--- src/rtl/calib_stats.sv ---
// Window mean / standard-deviation engine feeding the normalizer stage.
// Optional: define CALIB_STD_CLAMP_EN to clamp o_std to a minimum of 1.
module calib_stats #(
   parameter int LOG2_N = 6
) (
   input  logic        i_clk,
   input  logic        i_reset_n,
   input  logic        i_start,
   input  logic        i_sample_valid,
   input  logic [15:0] i_sample,
   output logic [15:0] o_mean,
   output logic [15:0] o_std,
   output logic        o_valid,
   output logic        o_busy,
   output logic        o_done
);

   localparam int SW = 16 + LOG2_N;
   localparam int QW = 32 + LOG2_N;

`ifdef CALIB_STD_CLAMP_EN
   localparam logic [15:0] STD_RST = 16'd1;
`else
   localparam logic [15:0] STD_RST = 16'd0;
`endif

   typedef enum logic [2:0] {
      S_IDLE,
      S_ACCUM,
      S_VAR,
      S_SQRT,
      S_DONE
   } state_t;

   state_t              r_state;
   logic [SW-1:0]       r_sum;
   logic [QW-1:0]       r_sumsq;
   logic [LOG2_N-1:0]   r_cnt;
   logic [4:0]          r_it;
   logic [15:0]         r_mean;
   logic [31:0]         r_rad;
   logic [19:0]         r_rem;
   logic [15:0]         r_root;

   logic [31:0]         w_sq;
   logic [15:0]         w_mean;
   logic [31:0]         w_ex2;
   logic [31:0]         w_mm;
   logic [31:0]         w_var;
   logic [19:0]         w_rem_sh;
   logic [19:0]         w_trial;
   logic                w_ge;
   logic [15:0]         w_std;

   assign w_sq   = 32'(i_sample) * 32'(i_sample);
   assign w_mean = 16'(r_sum >> LOG2_N);
   assign w_ex2  = 32'(r_sumsq >> LOG2_N);
   assign w_mm   = 32'(w_mean) * 32'(w_mean);
   assign w_var  = (w_ex2 >= w_mm) ? (w_ex2 - w_mm) : 32'd0;

   // Restoring sqrt step: bring down two radicand bits, try 4*root+1.
   assign w_rem_sh = {r_rem[17:0], r_rad[31:30]};
   assign w_trial  = {2'b00, r_root, 2'b01};
   assign w_ge     = (w_rem_sh >= w_trial);

`ifdef CALIB_STD_CLAMP_EN
   assign w_std = (r_root == 16'd0) ? 16'd1 : r_root;
`else
   assign w_std = r_root;
`endif

   always_ff @(posedge i_clk) begin
      if (!i_reset_n) begin
         r_state <= S_IDLE;
         r_sum   <= '0;
         r_sumsq <= '0;
         r_cnt   <= '0;
         r_it    <= '0;
         r_mean  <= '0;
         r_rad   <= '0;
         r_rem   <= '0;
         r_root  <= '0;
         o_mean  <= '0;
         o_std   <= STD_RST;
         o_valid <= 1'b0;
         o_busy  <= 1'b0;
         o_done  <= 1'b0;
      end else begin
         o_done <= 1'b0;
         case (r_state)
            S_IDLE: begin
               if (i_start) begin
                  r_sum   <= '0;
                  r_sumsq <= '0;
                  r_cnt   <= '0;
                  o_busy  <= 1'b1;
                  r_state <= S_ACCUM;
               end
            end
            S_ACCUM: begin
               if (i_sample_valid) begin
                  r_sum   <= r_sum + {{LOG2_N{1'b0}}, i_sample};
                  r_sumsq <= r_sumsq + {{LOG2_N{1'b0}}, w_sq};
                  r_cnt   <= r_cnt + 1'b1;
                  if (r_cnt == '1)
                     r_state <= S_VAR;
               end
            end
            S_VAR: begin
               r_mean  <= w_mean;
               r_rad   <= w_var;
               r_rem   <= '0;
               r_root  <= '0;
               r_it    <= '0;
               r_state <= S_SQRT;
            end
            S_SQRT: begin
               if (r_it == 5'd16) begin
                  r_state <= S_DONE;
               end else begin
                  r_rem  <= w_ge ? (w_rem_sh - w_trial) : w_rem_sh;
                  r_root <= {r_root[14:0], w_ge};
                  r_rad  <= {r_rad[29:0], 2'b00};
                  r_it   <= r_it + 5'd1;
               end
            end
            S_DONE: begin
               o_mean  <= r_mean;
               o_std   <= w_std;
               o_valid <= 1'b1;
               o_done  <= 1'b1;
               o_busy  <= 1'b0;
               r_state <= S_IDLE;
            end
            default: r_state <= S_IDLE;
         endcase
      end
   end

endmodule

--- config.mk ---
export PLATFORM = ihp-sg13g2
export DESIGN_NAME = calib_stats
export DESIGN_NICKNAME = d
export VERILOG_FILES = /design/src/rtl/calib_stats.sv
export SDC_FILE = /design/constraint.sdc
export NUM_CORES = 2
export LEC_CHECK = 0
export ABC_AREA = 1
export BUFFER_PORTS_ARGS = -buffer_cell sg13g2_buf_2
export CAP_MARGIN = 20
export CELL_PAD_IN_SITES_DETAIL_PLACEMENT = 2
export CELL_PAD_IN_SITES_GLOBAL_PLACEMENT = 2
export CORE_MARGIN = 20
export CORE_UTILIZATION = 36
export DETAILED_ROUTE_END_ITERATION = 8
export PLACE_DENSITY = 0.9
export RECOVER_POWER = 50
export SETUP_SLACK_MARGIN = 0.2
export SYNTH_ARGS = -nofsm -noshare
export SYNTH_HDL_FRONTEND = slang
export SYNTH_SLANG_ARGS = --single-unit
--- constraint.sdc ---
create_clock -name i_clk -period 4.33 [get_ports i_clk]
set_clock_uncertainty 0.2 [all_clocks]
set_input_delay 0.6495 -clock i_clk [delete_from_list [all_inputs] [get_ports i_clk]]
set_output_delay 0.6495 -clock i_clk [all_outputs]
set_load 0.005 [all_outputs]
==> results of run 1 <==
stage by stage:
step / std cells / setup slack (ns)
detailed placement: 6046 / -2.32
global placement: 6046 / -0.690
floorplan: 4613 / -0.190
synth_stat cells, types with 2 or more instances:
master    number  area [um^2]
buf_2         40          363
nor4_1         3         32.7
nand3_1      213         1930
nor2b_1      156         1420
nor2_1       373         2710
inv_2         33          240
xor2_1       245         3560
nand3b_1      19          241
xnor2_1      429         6230
nand4_1       10          109
or2_1          9         81.6
and3_1         3         38.1
buf_4         29          421
nand2_2      129         1400
nor3_1        26          236
a21oi_1      417         3780
a21oi_2       39          566
inv_8          3         54.4
o21ai_1      243         2200
nor2_2        20          218
a21o_1        46          584
and2_1        65          590
dfrbpq_1     191         9360
inv_4          6         65.3
a221oi_1       4         58.1
nor2b_2        2         25.4
buf_16        19          862
nand2_1      780         5660
nand2b_1     107          971
buf_8         30          708
a22oi_1      111         1200
buf_1        118          856
inv_1        495         2690
nand2b_2       7          102
cell families after synthesis:
| logic type | count (synthesis) |
|---|---|
| compound gates | 860 |
| buf+inv | 773 |
| flops | 191 |
| other cells | 1 |
| xor+xnor | 674 |
| simple gates | 1924 |
==> flow_metrics.env, run 1 <==
export IMPL_status="stopped before the end"
export IMPL_flow_stopped_at="clock tree synthesis"
export IMPL_error="[ERROR DPL-0033] detailed placement checks failed during check placement."
export IMPL_yosys_area_share_simple=0.318
export IMPL_cts_root_buf="buf_16"
export IMPL_synthDistinctLibCells=37
export IMPL_gp_congestion=0.503
export IMPL_ys_seq_elements=191
export IMPL_port_buffers=54
export IMPL_synth_comb_area_leader="simple AND/OR/NAND/NOR gates"
export IMPL_ys_flop_type="dfrbpq_1"
export IMPL_chipHeight_um=411
export IMPL_initial_utilization=0.365
export IMPL_cts_hold_buf=0
export IMPL_synth_seq_area_share=0.189
export IMPL_avgSynthCellArea_um2=11.2
export IMPL_die_x_um=411
export IMPL_clock_path_buffers=3
export IMPL_synth_area_um2=49600
export IMPL_io_pins=55
export IMPL_synth_xor_area_frac=0.197
export IMPL_cts_buffers=49
export IMPL_synth_compound_area_frac=0.169
export IMPL_placed_cell_area_um2=60900
export IMPL_synth_warnings=1
export IMPL_h_tree_depth=5
export IMPL_clkSinkCount=191
export IMPL_cts_resized=293
export IMPL_postCtsSetupBuffers=707
export IMPL_row_count=97
export IMPL_hpwl_mm=204
export IMPL_muxShareOfSynthArea=0
export IMPL_synthCells=4423
==> inputs of run 2 (changes only) <==
Settings changed: CELL_PAD_IN_SITES_DETAIL_PLACEMENT 2 to not set, CELL_PAD_IN_SITES_GLOBAL_PLACEMENT 2 to not set, CORE_UTILIZATION 36 to 40, PLACE_DENSITY 0.9 to not set, PLACE_DENSITY_LB_ADDON set to 0.15, SETUP_SLACK_MARGIN 0.2 to not set.
Clock period 4.33 ns to 5.6 ns, I/O delays scaled along.
==> run 2 against run 1 <==
The flow now finishes, with violations (max-fanout violations). Synthesized cell count stayed put. Area after synthesis stayed put.
==> flow_metrics.env, run 2 <==
export IMPL_hold_path_class="reg2reg"
export IMPL_use_metal4=0.00188
export IMPL_die_area_um2=154000
export IMPL_antenna_found_initial=0
export IMPL_hpwl_mm=91.6
export IMPL_cpMaxStageDelayCell="dfrbpq_2"
export IMPL_synth_top_area_share=0.189
export IMPL_cts_tree="built"
export IMPL_reg_top3="r_sumsq x38, r_rad x32, r_sum x22"
export IMPL_chipHeight_um=392
export IMPL_gp_congestion=0.489
export IMPL_die_x_um=392
export IMPL_port_buffers=54
export IMPL_status="finished, violations left"
export IMPL_grt_pass1_vias=26300
export IMPL_setup_worst_path_class="reg2reg"
export IMPL_drc=0
export IMPL_clk_latency_ns=0.31
export IMPL_synth_warnings=1
export IMPL_largest_reg_flops=38
export IMPL_antennaDiodeCount=0
export IMPL_rsz0062_at_grt="yes"
export IMPL_setup_viol=0
export IMPL_io_pins=55
export IMPL_p_seq_frac=0.238
export IMPL_syn_to_final_growth_pct=9.67
export IMPL_row_count=92
export IMPL_nNetsFinal=4947
export IMPL_critPathMaxFanout=7
export IMPL_cpPeakStageDelay_ns=0.26
export IMPL_busiest_layer="Metal2"
export IMPL_dp_cells=4657
export IMPL_maxSlewViolCount=0
export IMPL_powerDensity_nw_per_um2=165
export IMPL_relSlewSlack=0.863
export IMPL_grt_max_degree=17
export IMPL_drtIter0Drc=1225
export IMPL_clockPowerShare=0.201
export IMPL_clock_path_buffers=3
export IMPL_failed_checks="max-fanout violations"
export IMPL_core_um2=122000
export IMPL_final_cell_mix="nand2_1, inv_1, xnor2_1, buf_1, a21oi_1"
export IMPL_synth_area_um2=49600
export IMPL_vias=27700
export IMPL_timing_final_crit_share=0.963
export IMPL_setup_tns_final_ns=0
export IMPL_cts_clk_slew_worst_paths_ns=0.02
export IMPL_fillers=8064
export IMPL_yosysTopAreaCell="dfrbpq_1"
export IMPL_cts_hold_buf=0
export IMPL_ys_seq_elements=191
export IMPL_avgViaCountPerCell=5.63
export IMPL_drive_gt1_frac=0.0918
export IMPL_clkSinkCount=191
export IMPL_drtPass1Iterations=5
export IMPL_critical_path_endpoint_type="flop"
export IMPL_max_flop_register="r_sumsq"
export IMPL_crit_required_ns=5.59
export IMPL_synth_top_cells_by_area="dfrbpq_1, xnor2_1, nand2_1"
export IMPL_stdcell_count=4926
export IMPL_p_int_mw=5.46
export IMPL_synthDistinctLibCells=37
export IMPL_maxCapViolCount=0
export IMPL_startpoint_type="flop"
export IMPL_reg2reg_slack_ns=0.21
export IMPL_cp_common_cell="buf_1"
export IMPL_yosysMostFrequentCell="nand2_1"
export IMPL_use_metal2=0.216
export IMPL_h_tree_depth=5
export IMPL_synth_seq_area_share=0.189
export IMPL_p_leak_nw=4410
export IMPL_metal3_usage=0.151
export IMPL_synth_common_cells="nand2_1, inv_1, xnor2_1"
export IMPL_cts_root_buf="buf_16"
export IMPL_finalCriticalPeriod_ns=5.39
export IMPL_grt_usage=0.0908
export IMPL_hold_viol=0
export IMPL_overflow=0
export IMPL_synthCells=4423
export IMPL_drt_wl_total_mm=111
export IMPL_p_sw_frac=0.391
export IMPL_grt_pass1_wl_mm=168
export IMPL_layout_commonest_cell="nand2_1"
export IMPL_drv_fanout=1
export IMPL_max_freq_mhz=185
export IMPL_p_sw_mw=3.51
export IMPL_cp_arrival_ns=5.38
export IMPL_ant_nets=0
export IMPL_tightest_slew_ns=0.343
export IMPL_avgSynthCellArea_um2=11.2
export IMPL_cts_buffers=49
export IMPL_initial_utilization=0.405
export IMPL_pwr_share_comb=0.561
export IMPL_ys_flop_type="dfrbpq_1"
export IMPL_taps=0
export IMPL_wl_per_cell_um=22.6
export IMPL_ir_drop_v=0.0153
-- run 2: cell type report --
type	count	area, um^2	share of cell area
Clock buffer	49	2220	0.0409
Clock inverter	1	5.44	0.000100
Inverter	537	3060	0.0563
Multi-Input combinational cell	3458	34200	0.629
Sequential cell	191	9380	0.172
Tie cell	191	1390	0.0255
Timing Repair Buffer	499	4130	0.0759
-- run 2: timing repair --
action,CTS,global route
endpoints found under the setup margin,1,36
setup buffers,0,220
resized for setup,1,114
pin swaps,0,136
-- run 2: power groups by stage --
stage	clock (mW)	combinational (mW)	sequential, mW
after floorplan	0	4.24	2.09
after global placement	0	4.74	2.15
after detailed placement	0	4.77	2.15
after CTS	1.85	4.78	2.14
after global routing	1.90	5.63	2.15
final	1.80	5.04	2.14
-- run 2: metal layers --
metal	wire length, um	vias to the layer above
Metal1	-	14900
Metal2	56700	12200
Metal3	49400	638
Metal4	5030	15
Metal5	113	-
-- run 2: critical path, delay by kind of cell (launching register included) --
family | cells | cell delay, ns
AND/OR/NAND/NOR | 18 | 1.78
AO/OA/AOI/OAI | 4 | 0.47
XOR/XNOR | 5 | 0.88
flip-flops | 1 | 0.26
buffers and inverters | 24 | 1.71
-- run 2: cell families after synthesis --
kind of cell / Yosys count / synth area share
compound gates: 860 / 0.169
xor+xnor: 674 / 0.197
buf+inv: 773 / 0.126
flops: 191 / 0.189
other cells: 1 / 0.000146
simple gates: 1924 / 0.318
-- run 2: final timing paths --
kind,start,endpoint,cells after the start
setup reg to reg,r_sum[10]$_SDFFE_PN0P_,r_rad[18]$_SDFFE_PN0P_,51
hold reg to reg,r_sumsq[0]$_SDFFE_PN0P_,r_sumsq[0]$_SDFFE_PN0P_,2
hold / removal,r_sumsq[0]$_SDFFE_PN0P_,r_sumsq[0]$_SDFFE_PN0P_,2
setup / recovery,r_sum[10]$_SDFFE_PN0P_,r_rad[18]$_SDFFE_PN0P_,51
-- run 2: metrics by stage --
stage | cell area, um^2 | hold slack (ns) | power, mW | utilization | setup WS (ns)
finish | 54400 | 0.0871 | 8.98 | 0.445 | 0.206
global placement | 50000 | 0.0750 | 6.90 | 0.409 | 0.102
detailed placement | 50000 | 0.0802 | 6.92 | 0.409 | 0.0743
floorplan | 51000 | 0.0644 | 6.33 | - | 0.742
CTS | 52300 | 0.0854 | 8.77 | 0.427 | 0.0103
global route | 54400 | 0.105 | 9.68 | 0.445 | -0.231
No activity file was read; power rests on OpenSTA's default activity.
